[src/rtl/branch_history_predictor.sv]
// Saturating-counter direction predictor with optional gshare history; lookup is combinational,
// updates land on the next clock edge. No backpressure: one resolved branch is accepted every cycle.
module branch_history_predictor #(
    parameter int IDX_BITS = 6,
    parameter int CTR_BITS = 2,
    parameter int GHR_BITS = 6
) (
    input  logic                clk,
    input  logic                rst,
    input  logic [31:0]         lookup_pc,
    output logic                predict_taken,
    output logic [IDX_BITS-1:0] predict_index,
    input  logic                update_valid,
    input  logic [IDX_BITS-1:0] update_index,
    input  logic                update_taken,
    input  logic                update_mispredict,
    output logic [31:0]         mispredict_count
);

    localparam int ENTRIES = 1 << IDX_BITS;
    localparam logic [CTR_BITS-1:0] CTR_MAX = '1;
    localparam logic [CTR_BITS-1:0] CTR_WNT = CTR_BITS'((1 << (CTR_BITS - 1)) - 1);

    if (CTR_BITS < 2) begin : g_bad_ctr
        $error("branch_history_predictor: CTR_BITS must be at least 2");
    end
    if (GHR_BITS > IDX_BITS || GHR_BITS < 0) begin : g_bad_ghr
        $error("branch_history_predictor: GHR_BITS must lie in 0..IDX_BITS");
    end

    logic [CTR_BITS-1:0] ctr_q [ENTRIES];
    logic [CTR_BITS-1:0] ctr_d [ENTRIES];
    logic [CTR_BITS-1:0] ctr_cur;
    logic [IDX_BITS-1:0] hist_hash;
    logic [IDX_BITS-1:0] pc_idx;
    logic [31:0]         mispredict_count_q;
    logic [31:0]         mispredict_count_d;
    logic                unused_pc_bits;

    assign pc_idx         = lookup_pc[IDX_BITS+1:2];
    assign unused_pc_bits = ^{lookup_pc[31:IDX_BITS+2], lookup_pc[1:0]};

    // History advances only when a branch resolves, so fetch always hashes with committed history.
    if (GHR_BITS > 0) begin : g_ghr
        logic [GHR_BITS-1:0] ghr_q;
        logic [GHR_BITS-1:0] ghr_d;

        always_comb begin
            ghr_d = ghr_q;
            if (update_valid) begin
                ghr_d = GHR_BITS'({ghr_q, update_taken});
            end
        end

        always_ff @(posedge clk) begin
            if (rst) begin
                ghr_q <= '0;
            end else begin
                ghr_q <= ghr_d;
            end
        end

        assign hist_hash = IDX_BITS'(ghr_q);
    end else begin : g_no_ghr
        assign hist_hash = '0;
    end

    assign predict_index    = pc_idx ^ hist_hash;
    assign predict_taken    = ctr_q[predict_index][CTR_BITS-1];
    assign mispredict_count = mispredict_count_q;

    always_comb begin
        for (int i = 0; i < ENTRIES; i++) begin
            ctr_d[i] = ctr_q[i];
        end
        ctr_cur = ctr_q[update_index];
        if (update_valid) begin
            if (update_taken) begin
                if (ctr_cur != CTR_MAX) begin
                    ctr_d[update_index] = ctr_cur + CTR_BITS'(1);
                end
            end else begin
                if (ctr_cur != '0) begin
                    ctr_d[update_index] = ctr_cur - CTR_BITS'(1);
                end
            end
        end
    end

    always_comb begin
        mispredict_count_d = mispredict_count_q;
        if (update_valid && update_mispredict && (mispredict_count_q != 32'hFFFF_FFFF)) begin
            mispredict_count_d = mispredict_count_q + 32'd1;
        end
    end

    always_ff @(posedge clk) begin
        if (rst) begin
            for (int i = 0; i < ENTRIES; i++) begin
                ctr_q[i] <= CTR_WNT;
            end
            mispredict_count_q <= '0;
        end else begin
            for (int i = 0; i < ENTRIES; i++) begin
                ctr_q[i] <= ctr_d[i];
            end
            mispredict_count_q <= mispredict_count_d;
        end
    end

endmodule
[config.mk]
export PLATFORM = asap7
export DESIGN_NAME = branch_history_predictor
export DESIGN_NICKNAME = d
export VERILOG_FILES = /design/src/rtl/branch_history_predictor.sv
export SDC_FILE = /design/constraint.sdc
export NUM_CORES = 1
export LEC_CHECK = 0
export ABC_AREA = 1
export BUFFER_PORTS_ARGS = -buffer_cell BUFx2_ASAP7_75t_R
export CAP_MARGIN = 20
export CORE_ASPECT_RATIO = 0.7
export CORE_UTILIZATION = 56
export CORNER = TC
export CTS_CLUSTER_SIZE = 12
export DETAILED_ROUTE_END_ITERATION = 8
export GPL_TIMING_DRIVEN = 1
export PLACE_DENSITY = 0.88
export SYNTH_ARGS = -nofsm -noshare
export SYNTH_HDL_FRONTEND = slang
export SYNTH_SLANG_ARGS = --single-unit
[constraint.sdc]
# times in ps, capacitances in fF
create_clock -name clk -period 420 [get_ports clk]
set_clock_uncertainty 5 [all_clocks]
set_input_delay 63 -clock clk [delete_from_list [all_inputs] [get_ports clk]]
set_output_delay 63 -clock clk [all_outputs]
set_load 0.5 [all_outputs]
# [Word level (Yosys, flattened, before mapping)]
# Memories as Yosys holds them, arrays and structs flattened.
# Cells that the tools add are included.
[op_classes] n_bitwise=66 n_addsub=3 mux=75 magnitude_cmp=2 reduce_logical=4 eq_ne=2
[ops] cell="$mux W128" count=4
[ops] cell="$bwmux W128" count=2
[ops] cell="$mux W2" count=65
[ops] cell="$or A1 B1 Y1" count=64
[ops] cell="$add A32 B1 Y32 const B" count=1
[ops] cell="$ne A32 B32 Y1 const B" count=1
[ops] cell="$demux W2 S6" count=1
[ops] cell="$ge A7 B7 Y1 const B" count=1
[ops] cell="$lt A7 B1 Y1 const B" count=1
[ops] cell="$not A6 Y7" count=1
[ops] cell="$xor A6 B6 Y6" count=1
[ops] cell="$logic_and A1 B1 Y1" count=3
[ops] cell="$mux W1" count=3
[ops] cell="$add A2 B1 Y2 const B" count=1
[ops] cell="$ne A2 B2 Y1 const B" count=1
[ops] cell="$reduce_bool A2 Y1" count=1
[ops] cell="$sub A2 B1 Y2 const B" count=1
[word_totals] input_bits=43 output_inout_bits=39 mem_count=1 reg_bits=38 elab_cells=155 mem_bits_rw=128
[mem_list] name="ctr_q" words=64 word_bits=2 rd=66 rd_clocked_by_memory_dff=0 write_ports=64 line="31" text="logic [CTR_BITS-1:0] ctr_q [ENTRIES];"

# [Longest topological paths before layout]
# Gate-level depths: netlist of run 1.
[depth] word_depth=10 mapped_depth=18 mapped_depth_nobuf=15

# [Least setup slack after synthesis of run 1]
# No wires, ideal clock.
[synth_timing] path_type="in2reg" from="in update_index[2]" to="mem ctr_q[12][0]" path_buffers=4 setup_ps=21.5 slack_ps=-4.4 arrival_time_ps=397.9 path_stages=18 required_ps=393.5 path_cell_list="BUFx6f > BUFx12f > AND2x4 > BUFx6f > NAND2x2 > NOR2x1 > NOR2x1 > AOI21x1 > NOR2x1 > NAND2x1 > NOR2x1 > OAI21x1 > NAND2x2 > BUFx12f > AOI21x1 > INVx2 > NAND2x1 > NAND3x1"
[synth_rtl] element="from (decl)" line="14" text="input logic [IDX_BITS-1:0] update_index,"
[synth_rtl] element="to (decl)" line="31"

# [Final worst setup path of run 1]
[layout_timing] from="reg g_ghr.ghr_q[0]" to="out predict_taken"
[layout_via] elab_chain_len=2
[layout_lines] element="from (decl)" line="45" text="logic [GHR_BITS-1:0] ghr_q;"
[layout_lines] element="from (signal assigned)" line="59" text="ghr_q <= ghr_d;"
[layout_lines] element="$xor A6 B6 Y6" line="68" text="assign predict_index = pc_idx ^ hist_hash;"
[layout_lines] element="$mem_v2 Z64 W2"
[layout_lines] element="to (decl)" line="11" text="output logic predict_taken,"
# No other way between the ends.

==> results of run 1 <==
==> routing by layer <==
metal	up-vias	global-route usage, %	share of wire [%]
M7	-	0.06761	0
M6	0	0.02910	0.041
M5	4	2.600	2.2
M4	133	5.264	19
M3	1354	25.58	46
M2	8200	32.88	33
M1	5765	-	-
==> where the power goes <==
group	internal [mW]	switching [mW]	leakage, nW
clock	0.355	0.224	11.7
combinational	0.118	0.199	150
sequential	0.475	0.00316	35.9
==> layout by cell type (no fill, tap or decap), types with 38 or more instances in the layout <==
master / count
AND2x2: 75
AND3x1: 91
AO21x1: 71
AOI21x1: 205
BUFx2: 55
BUFx3: 131
BUFx6f: 38
DFFHQNx1: 166
INVx1: 236
NAND2x1: 160
NAND3x1: 49
NOR2x1: 226
OA21x2: 59
OAI21x1: 167
==> critical path: stages, from the launching register on <==
cell      delay [ps]
DFFHQNx1          56
XNOR2x2           47
BUFx6f            26
BUFx6f            25
NOR2x1            11
OA21x2            21
OA21x2            24
OAI21x1           14
AO21x1            26
AO21x1            23
NAND2x1           14
BUFx3             20
==> per-stage QoR <==
step	utilization [%]	worst slack (ps)	cell area [µm²]
after CTS	63.31	-33.50	215.2
final	63.84	-40.64	217.0
after detailed placement	60.74	-37.34	206.5
after global placement	60.74	-32.26	206.5
after global routing	63.84	-49.69	217.0
after floorplan	-	0.9014	192.9
==> logic make-up after synthesis <==
kind of cell           Yosys count
AO/OA/AOI/OAI                  514
XOR/XNOR                         7
buffers and inverters          353
flip-flops                     166
AND/OR/NAND/NOR                657
==> flip-flops by register name, indices dropped and copies added, names as in the netlist <==
name	cells
mispredict_count	32
g_ghr.ghr_q	6
ctr_q	128
==> timing repair <==
action                                 CTS  global route
hold buffers                             0             0
setup endpoints to repair                1             1
endpoints found under the hold margin    0             0
pin swaps                                2             4
cloned                                   0             4
resized for setup                        6            13
setup buffers                            2             9
==> worst max-delay path by stage <==
stage,to,slack [ps]
floorplan,ctr_q[12][0],0.9
global placement,ctr_q[27][1],-32
detailed placement,ctr_q[51][0],-37
CTS,predict_taken,-33
global route,predict_taken,-50
finish,predict_taken,-41
==> area by class of cell <==
cell class              instances  share of cell area (%)
multi-input cells            1178                   56.37
clock inverters                 8                  0.6786
well taps                     114                   1.532
clock buffers                  24                   3.138
flip-flops and latches        166                   22.31
inverters                     252                   5.281
repair buffers                231                   10.70
==> results_dict.tcl, run 1 <==
set metrics [dict create \
    outcome "finished, violations left" \
    violations "setup timing" \
    synthXorXnorAreaFrac_pct 0.5830 \
    synth-adder-area-share_pct 0 \
    coreArea_um2 339.9 \
    synth_common_cells "240 x INVx1, 227 x NOR2x1, 205 x AOI21x1" \
    postRouteAntennaNets 0 \
    wl_m3_um 2230 \
    die_y_um 17.51 \
    cts_buffers 17 \
    async_flop_share_pct 0 \
    portBuffers 55 \
    clock_latency_ps 83 \
    r2r-end "ctr_q[30][0]" \
    setup-violations-final 1 \
    ir_worst_vdd_mv 5.913 \
    required_ps 352 \
    min_period_ps 460.6 \
    vias_per_cell 7.834 \
    detail_route.iter0.violations 252 \
    ios 82 \
    syn2layout_area_growth_pct 12.69 \
    htree_levels 4 \
    dieArea_um2 423.2 \
    synth_most_common_cell "INVx1" \
    synth_comb_area_leader "simple AND/OR/NAND/NOR gates" \
    dpl.hpwl_um 3410 \
    drc 0 \
    syn-num-nets 1740 \
    worst-path-max-fanout 6 \
    drive_gt1_share_pct 24.15 \
    start_util_pct 56.65 \
    grt_first_pass_wirelength_um 7211 \
    dr_wl_m4_um 899 \
    syn_inst 1697 \
    finalHoldWorstSlack_ps 33.58 \
    rows 57 \
    worstMarginPinSlew_ps 266.3 \
    end_kind "primary output" \
    grt_pass1_vias 13930 \
    cp-startpoint "g_ghr.ghr_q[0]" \
    drt_first_pass_iters 4 \
    hold_depth 3 \
    netlist.area_leader.share_pct 25.14 \
    syn_avg_cell_area_um2 0.1135 \
    fmax_ghz 2.171 \
    max-slew-margin-rel_pct 16.78 \
    finalSetupTns_ps -40.64 \
    min_period_over_period_pct 109.7 \
    antennaDiodeCount 0 \
    wl_m2_um 1615 \
    grt_max_degree 84 \
    min_path_type "input pin to register" \
    cts.clk_slew.worst_paths_ps 14 \
    total_power_mw 1.375 \
    slew_violations 0 \
    r2r_cells 16 \
    hold_end "mispredict_count[1]" \
    root_buffer "BUFx8" \
    fin_ws_ps -40.64 \
    gp_congestion 0.6248 \
    path_class "register to primary output" \
    cts_tree "built" \
    rrSetupSlack_ps 24 \
    synth-seq-cells 166 \
    final_cells 1973 \
    clkSinkCount 166 \
    hold_viol 0 \
    seq_area_um2 48.41 \
    yosysSeqAreaShare_pct 25.14 \
    die_w_um 24.16 \
    critPathLaunchType "register" \
    rsz0062_at_grt "yes" \
    wl_um 4856 \
    yosysWarnings 1 \
    arrival_ps 393 \
    drv_cap 0 \
    dr_total_vias 15460 \
    nNetsFinal 1889 \
    regToRegStartpoint "ctr_q[52][1]" \
    synth_area_um2 192.6 \
    cts_buffer_depth 2 \
    p_leak_nw 197.8 \
    grt_use_total_pct 13.56 \
    grt-ovfl-total 0 \
    synth.largest_area_cell "DFFHQNx1" \
    place_inst 1926 \
    holdCritStartpoint "rst" \
    synth_compound_area_share_pct 29.79 \
    multiInputGateArea_um2 122.3 \
    synthFlopType "DFFHQNx1" \
    synth.area.top_cells "DFFHQNx1 25%, AOI21x1 12%, NOR2x1 10%" \
    yosys.area_share.simple_pct 33.08 \
    fillers 1536 \
    wl_per_cell_um 2.461 \
    p_per_area_nw_per_um2 6336 \
    synth_cell_types 35 \
]
Power figures use the tool's default switching activity.
==> run 2: changes to the inputs <==
GPL_TIMING_DRIVEN = 0   (was 1)
PLACE_DENSITY = 0.83   (was 0.88)
REMOVE_ABC_BUFFERS = 1   (was unset)
==> run 2 against run 1 <==
The flow still finishes with violations (setup timing). Highest routed layer unchanged. Register-to-register slack got worse by 35 ps. Fmax decreased by 4.2%. Critical endpoint unchanged. Worst setup slack got worse by 20 ps. Critical path type unchanged. Largest power group unchanged. Total power increased by 6.1%.
==> results_dict.tcl, run 2 (synthesis gave the netlist of run 1 again) <==
set metrics [dict create \
    pwr-share-comb_pct 23.0 \
    arrival_ps 413 \
    cts_buffer_depth 2 \
    switchingPower_mw 0.4407 \
    min_period_over_period_pct 114.5 \
    required_ps 352 \
    grt_use_total_pct 14.05 \
    dr_total_vias 15800 \
    max_stage_delay_ps 77 \
    rrSetupSlack_ps -11 \
    start_util_pct 56.65 \
    postCtsHoldBufs 0 \
    antennaDiodeCount 0 \
    cts_tree "built" \
    final_cells 1910 \
    detail_route.iter0.violations 330 \
    hold_viol 0 \
    place_area_um2 196.4 \
    root_buffer "BUFx8" \
    rsz0062_at_grt "yes" \
    violations "setup timing" \
    fin_ws_ps -60.93 \
    slew_violations 0 \
    rows 57 \
    end_kind "primary output" \
    drive_gt1_share_pct 23.83 \
    finalHoldWorstSlack_ps 11.87 \
    largest_reg_flops 128 \
    min_period_ps 480.9 \
    cts.clk_slew.worst_paths_ps 15 \
    drv_cap 0 \
    min_path_type "input pin to register" \
    path_class "register to primary output" \
    place_inst 1795 \
    drc 0 \
    grt_first_pass_wirelength_um 7376 \
    path_delay_family "compound AO/OA/AOI/OAI gates" \
    p_int_mw 1.018 \
    crit_top_cell "AO21x1" \
    worst-path-max-fanout 8 \
    p_seq_share_pct 32.8 \
    ir_worst_vdd_mv 6.085 \
    nNetsFinal 1826 \
    final_common_cell "INVx1" \
    swShare_pct 30.22 \
    worstMarginPinSlew_ps 149.9 \
    gp_congestion 0.5913 \
    drt_first_pass_iters 4 \
    clock_latency_ps 98 \
    portBuffers 55 \
    crit_buf_inv 2 \
    p_leak_nw 204.7 \
    regMostFlops "ctr_q" \
    grt_pass1_vias 13370 \
    cpMaxStageDelayCell "DFFHQNx2" \
    dpl.hpwl_um 3203 \
    final_cell_mix "233 x INVx1, 218 x NOR2x1, 205 x AOI21x1" \
    vias_per_cell 8.272 \
    max-slew-margin-rel_pct 53.14 \
    design_area_um2 220.5 \
    htree_levels 4 \
    grt_max_degree 48 \
    wl_um 5427 \
    die_w_um 24.16 \
    postRouteAntennaNets 0 \
    crit_chain "XNOR2x2, BUFx6f, AO21x1, OA21x2, OA21x2, OAI21x1, AO21x1, AO21x1, NAND2x1, BUFx3" \
    cts_buffers 17 \
    p_per_area_nw_per_um2 6616 \
    coreArea_um2 339.9 \
    power_frac_clock_pct 44.2 \
    wl_per_cell_um 2.841 \
    die_y_um 17.51 \
    ios 82 \
    outcome "finished, violations left" \
    clkSinkCount 166 \
    grt-ovfl-total 0 \
    fmax_ghz 2.079 \
    dieArea_um2 423.2 \
    setup-violations-final 13 \
    syn2layout_area_growth_pct 14.49 \
    critPathLaunchType "register" \
]
[run 2: final timing paths]
kind | from | to | cells after the start
min | rst | ctr_q[9][1] | 2
max | g_ghr.ghr_q[0] | predict_taken | 10
min reg2reg | ctr_q[63][0] | ctr_q[63][0] | 1
max reg2reg | ctr_q[12][1] | ctr_q[20][1] | 15
[run 2: through the flow]
| stage | power (mW) | setup WS [ps] | utilization (%) | setup TNS [ps] |
|---|---|---|---|---|
| 2_1_floorplan | 0.6735 | -308.6 | - | -35790 |
| 3_3_place_gp | 0.7437 | -934.7 | 55.69 | -119182 |
| 4_1_cts | 1.420 | -40.12 | 62.10 | -40.12 |
| 3_5_place_dp | 0.7692 | -239.9 | 57.79 | -25075 |
| 6_report | 1.459 | -60.93 | 64.86 | -105.7 |
| 5_1_grt | 1.478 | -64.06 | 64.86 | -128.0 |
[run 2: what timing repair did]
item / in CTS / in global routing
pin swaps: 20 / 38
setup buffers: 30 / 37
gates resized for setup: 56 / 68
setup endpoints to repair: 133 / 112
gates cloned: 5 / 11
[run 2: power by group through the flow]
stage / clock network [mW] / logic, mW / registers, mW
floorplan: 0 / 0.182 / 0.492
global placement: 0 / 0.252 / 0.492
detailed placement: 0 / 0.277 / 0.492
CTS: 0.641 / 0.300 / 0.479
global route: 0.659 / 0.341 / 0.478
finish: 0.645 / 0.336 / 0.478
[run 2: area by class of cell]
cell class / count / area [µm²]
clock buffer: 25 / 7.932
sequential: 166 / 48.42
fill: 1369 / 119.4
tap: 114 / 3.324
timing repair inverter: 3 / 0.9040
inverter: 252 / 12.07
multi-input combinational: 1181 / 125.3
timing repair buffer: 162 / 21.64
clock inverter: 7 / 0.9185
[run 2: routing by layer]
layer | GRT usage [%] | part of all wire (%) | vias up | routed length, µm
M7 | 0 | 0 | - | 0
M6 | 0 | 0.42 | 0 | 23
M5 | 3.048 | 3.6 | 14 | 193
M4 | 5.774 | 19 | 220 | 1019
M3 | 27.20 | 47 | 1532 | 2577
M2 | 32.72 | 30 | 8391 | 1613
M1 | - | - | 5642 | -
==> run 3: changes to the inputs <==
CAP_MARGIN = unset   (was 20)
SETUP_SLACK_MARGIN = 50.0   (was unset)
==> run 3 against run 2 <==
Count of clock-buffer cells in the layout is the same. Highest routed layer is now M7. The flow still finishes with violations (setup timing). Register-to-register slack improved by 26 ps. Cell area rose by 5.2%. Critical path type unchanged. Combinational power is 11% higher. Non-clock buffer count rose by 91. Routed wire length grew 11%. Global-route usage increased by 2.0 points. Largest power group unchanged.
==> results_dict.tcl, run 3 (synthesis gave the netlist of run 1 again) <==
set metrics [dict create \
    die_y_um 17.51 \
    setup-violations-final 1 \
    swShare_pct 30.52 \
    place_inst 1795 \
    portBuffers 55 \
    max_stage_delay_ps 78 \
    postRouteAntennaNets 0 \
    dr_wl_m4_um 1233 \
    cts.clk_slew.worst_paths_ps 14 \
    postCtsHoldBufs 0 \
    required_ps 352 \
    cts_buffer_depth 2 \
    design_area_um2 232.0 \
    min_period_over_period_pct 111.7 \
    r2r-end "ctr_q[37][1]" \
    grt_use_total_pct 16.05 \
    outcome "finished, violations left" \
    drv_cap 0 \
    largest_reg_flops 128 \
    end_kind "primary output" \
    max-slew-margin-rel_pct 51.57 \
    crit_top_cell "AO21x1" \
    dr_total_vias 16990 \
    coreArea_um2 339.9 \
    syn2layout_area_growth_pct 20.47 \
    dpl_worst_slack_ps -239.9 \
    crit_buf_inv 2 \
    cp-endpoint "predict_taken" \
    fillers 1227 \
    cp-startpoint "g_ghr.ghr_q[0]" \
    ios 82 \
    drc 0 \
    vias_per_cell 8.493 \
    grt_max_degree 44 \
    grt_first_pass_wirelength_um 8278 \
    pwr-share-comb_pct 25.0 \
    slew_violations 0 \
    cpMaxStageDelayCell "DFFHQNx2" \
    cts_buffers 17 \
    switchingPower_mw 0.4579 \
    path_delay_family "compound AO/OA/AOI/OAI gates" \
    htree_levels 4 \
    start_util_pct 56.65 \
    hold_viol 0 \
    min_period_ps 469.0 \
    regMostFlops "ctr_q" \
    worst-path-max-fanout 8 \
    p_leak_nw 229.6 \
    critPathLaunchType "register" \
    wl_m2_um 1651 \
    regToRegStartpoint "ctr_q[59][1]" \
    arrival_ps 401 \
    die_w_um 24.16 \
    cp.depth 10 \
    wl_per_cell_um 3.021 \
    nNetsFinal 1917 \
    violations "setup timing" \
    final_cells 2001 \
    antennaDiodeCount 0 \
    rrSetupSlack_ps 16 \
    p_seq_share_pct 31.9 \
    grt_pass1_vias 14430 \
    worstMarginPinSlew_ps 155.0 \
    drive_gt1_share_pct 27.50 \
    final_cell_mix "222 x INVx1, 218 x NOR2x1, 205 x AOI21x1" \
    dpl.hpwl_um 3203 \
    min_path_type "input pin to register" \
    ir_worst_vdd_mv 9.126 \
    final_common_cell "INVx1" \
    fmax_ghz 2.132 \
    rows 57 \
    gp_congestion 0.5913 \
    root_buffer "BUFx8" \
    cts_tree "built" \
    r2r_cells 16 \
    detail_route.iter0.violations 336 \
    dieArea_um2 423.2 \
    drt_first_pass_iters 4 \
    rsz0062_at_grt "yes" \
    fin_ws_ps -48.99 \
    power_frac_clock_pct 43.2 \
    grt-ovfl-total 0 \
    p_per_area_nw_per_um2 6467 \
    wl_um 6046 \
    p_int_mw 1.042 \
    place_area_um2 196.4 \
    clkSinkCount 166 \
    crit_chain "XNOR2x2, BUFx6f, AO21x1, OA21x2, OA21x2, OAI21x1, AO21x1, AO21x1, NAND2x1, BUFx3" \
    wl_m3_um 2846 \
    path_class "register to primary output" \
    clock_latency_ps 84 \
]
## run 3: power groups by stage
stage | sequential (mW) | clock (mW) | combinational, mW
floorplan | 0.492 | 0 | 0.182
global placement | 0.492 | 0 | 0.252
detailed placement | 0.492 | 0 | 0.277
CTS | 0.479 | 0.641 | 0.340
global route | 0.478 | 0.658 | 0.378
finish | 0.478 | 0.648 | 0.374
## run 3: worst min-delay path by stage
stage                      start            to  slack, ps  cells past startpoint
floorplan           ctr_q[11][0]  ctr_q[11][0]         44                      1
global route                 rst   ctr_q[9][1]         26                      2
global placement    ctr_q[62][0]  ctr_q[62][0]         46                      1
finish                       rst   ctr_q[9][1]         27                      2
CTS                          rst   ctr_q[9][1]         21                      2
detailed placement  ctr_q[11][0]  ctr_q[11][0]         47                      1
## run 3: per-stage QoR
step	util (%)	power, mW	hold WS, ps	setup TNS [ps]
3_3_place_gp	55.69	0.7437	46.09	-119182
3_5_place_dp	57.79	0.7692	46.60	-25075
5_1_grt	68.25	1.514	26.13	-54.95
6_report	68.25	1.500	26.66	-48.99
4_1_cts	65.98	1.460	21.34	-40.12
2_1_floorplan	-	0.6735	44.44	-35790
## run 3: final cells by class
cell class	count	area, µm²	share of cell area (%)
flip-flops and latches	166	48.42	20.87
multi-input cells	1182	124.9	53.83
clock buffers	25	7.932	3.419
inverters	252	12.13	5.229
repair buffers	253	33.83	14.58
clock inverters	7	0.9185	0.3960
repair inverters	2	0.5540	0.2388
well taps	114	3.324	1.433
## run 3: timing repair
item | CTS | global route
setup buffers | 98 | 43
pin swaps | 115 | 152
cloned | 21 | 12
setup endpoints to repair | 152 | 133
gates resized for setup | 131 | 45
endpoints found under the hold margin | 0 | 0
## run 3: worst reg2reg max path, stage delays in order (launching register included)
cell,delay [ps]
DFFHQNx1,54
BUFx3,25
NAND2x2,14
NAND2x1,13
NOR2x1,15
NOR2x1,17
AOI21x1,19
NOR2x1,21
NAND2x1,19
NOR2x1,22
OAI21x1,19
NAND2x2,23
BUFx12f,27
BUFx16f,33
AOI21x1,27
AND3x1,33
NOR2x1,12
## run 3: metal layers
layer	share of wire (%)	global-route usage, %	vias up
M7	0.050	0	-
M6	0.38	0	2
M5	4.7	4.207	31
M4	20	8.460	328
M3	47	31.79	1924
M2	27	34.20	8885
M1	-	-	5824
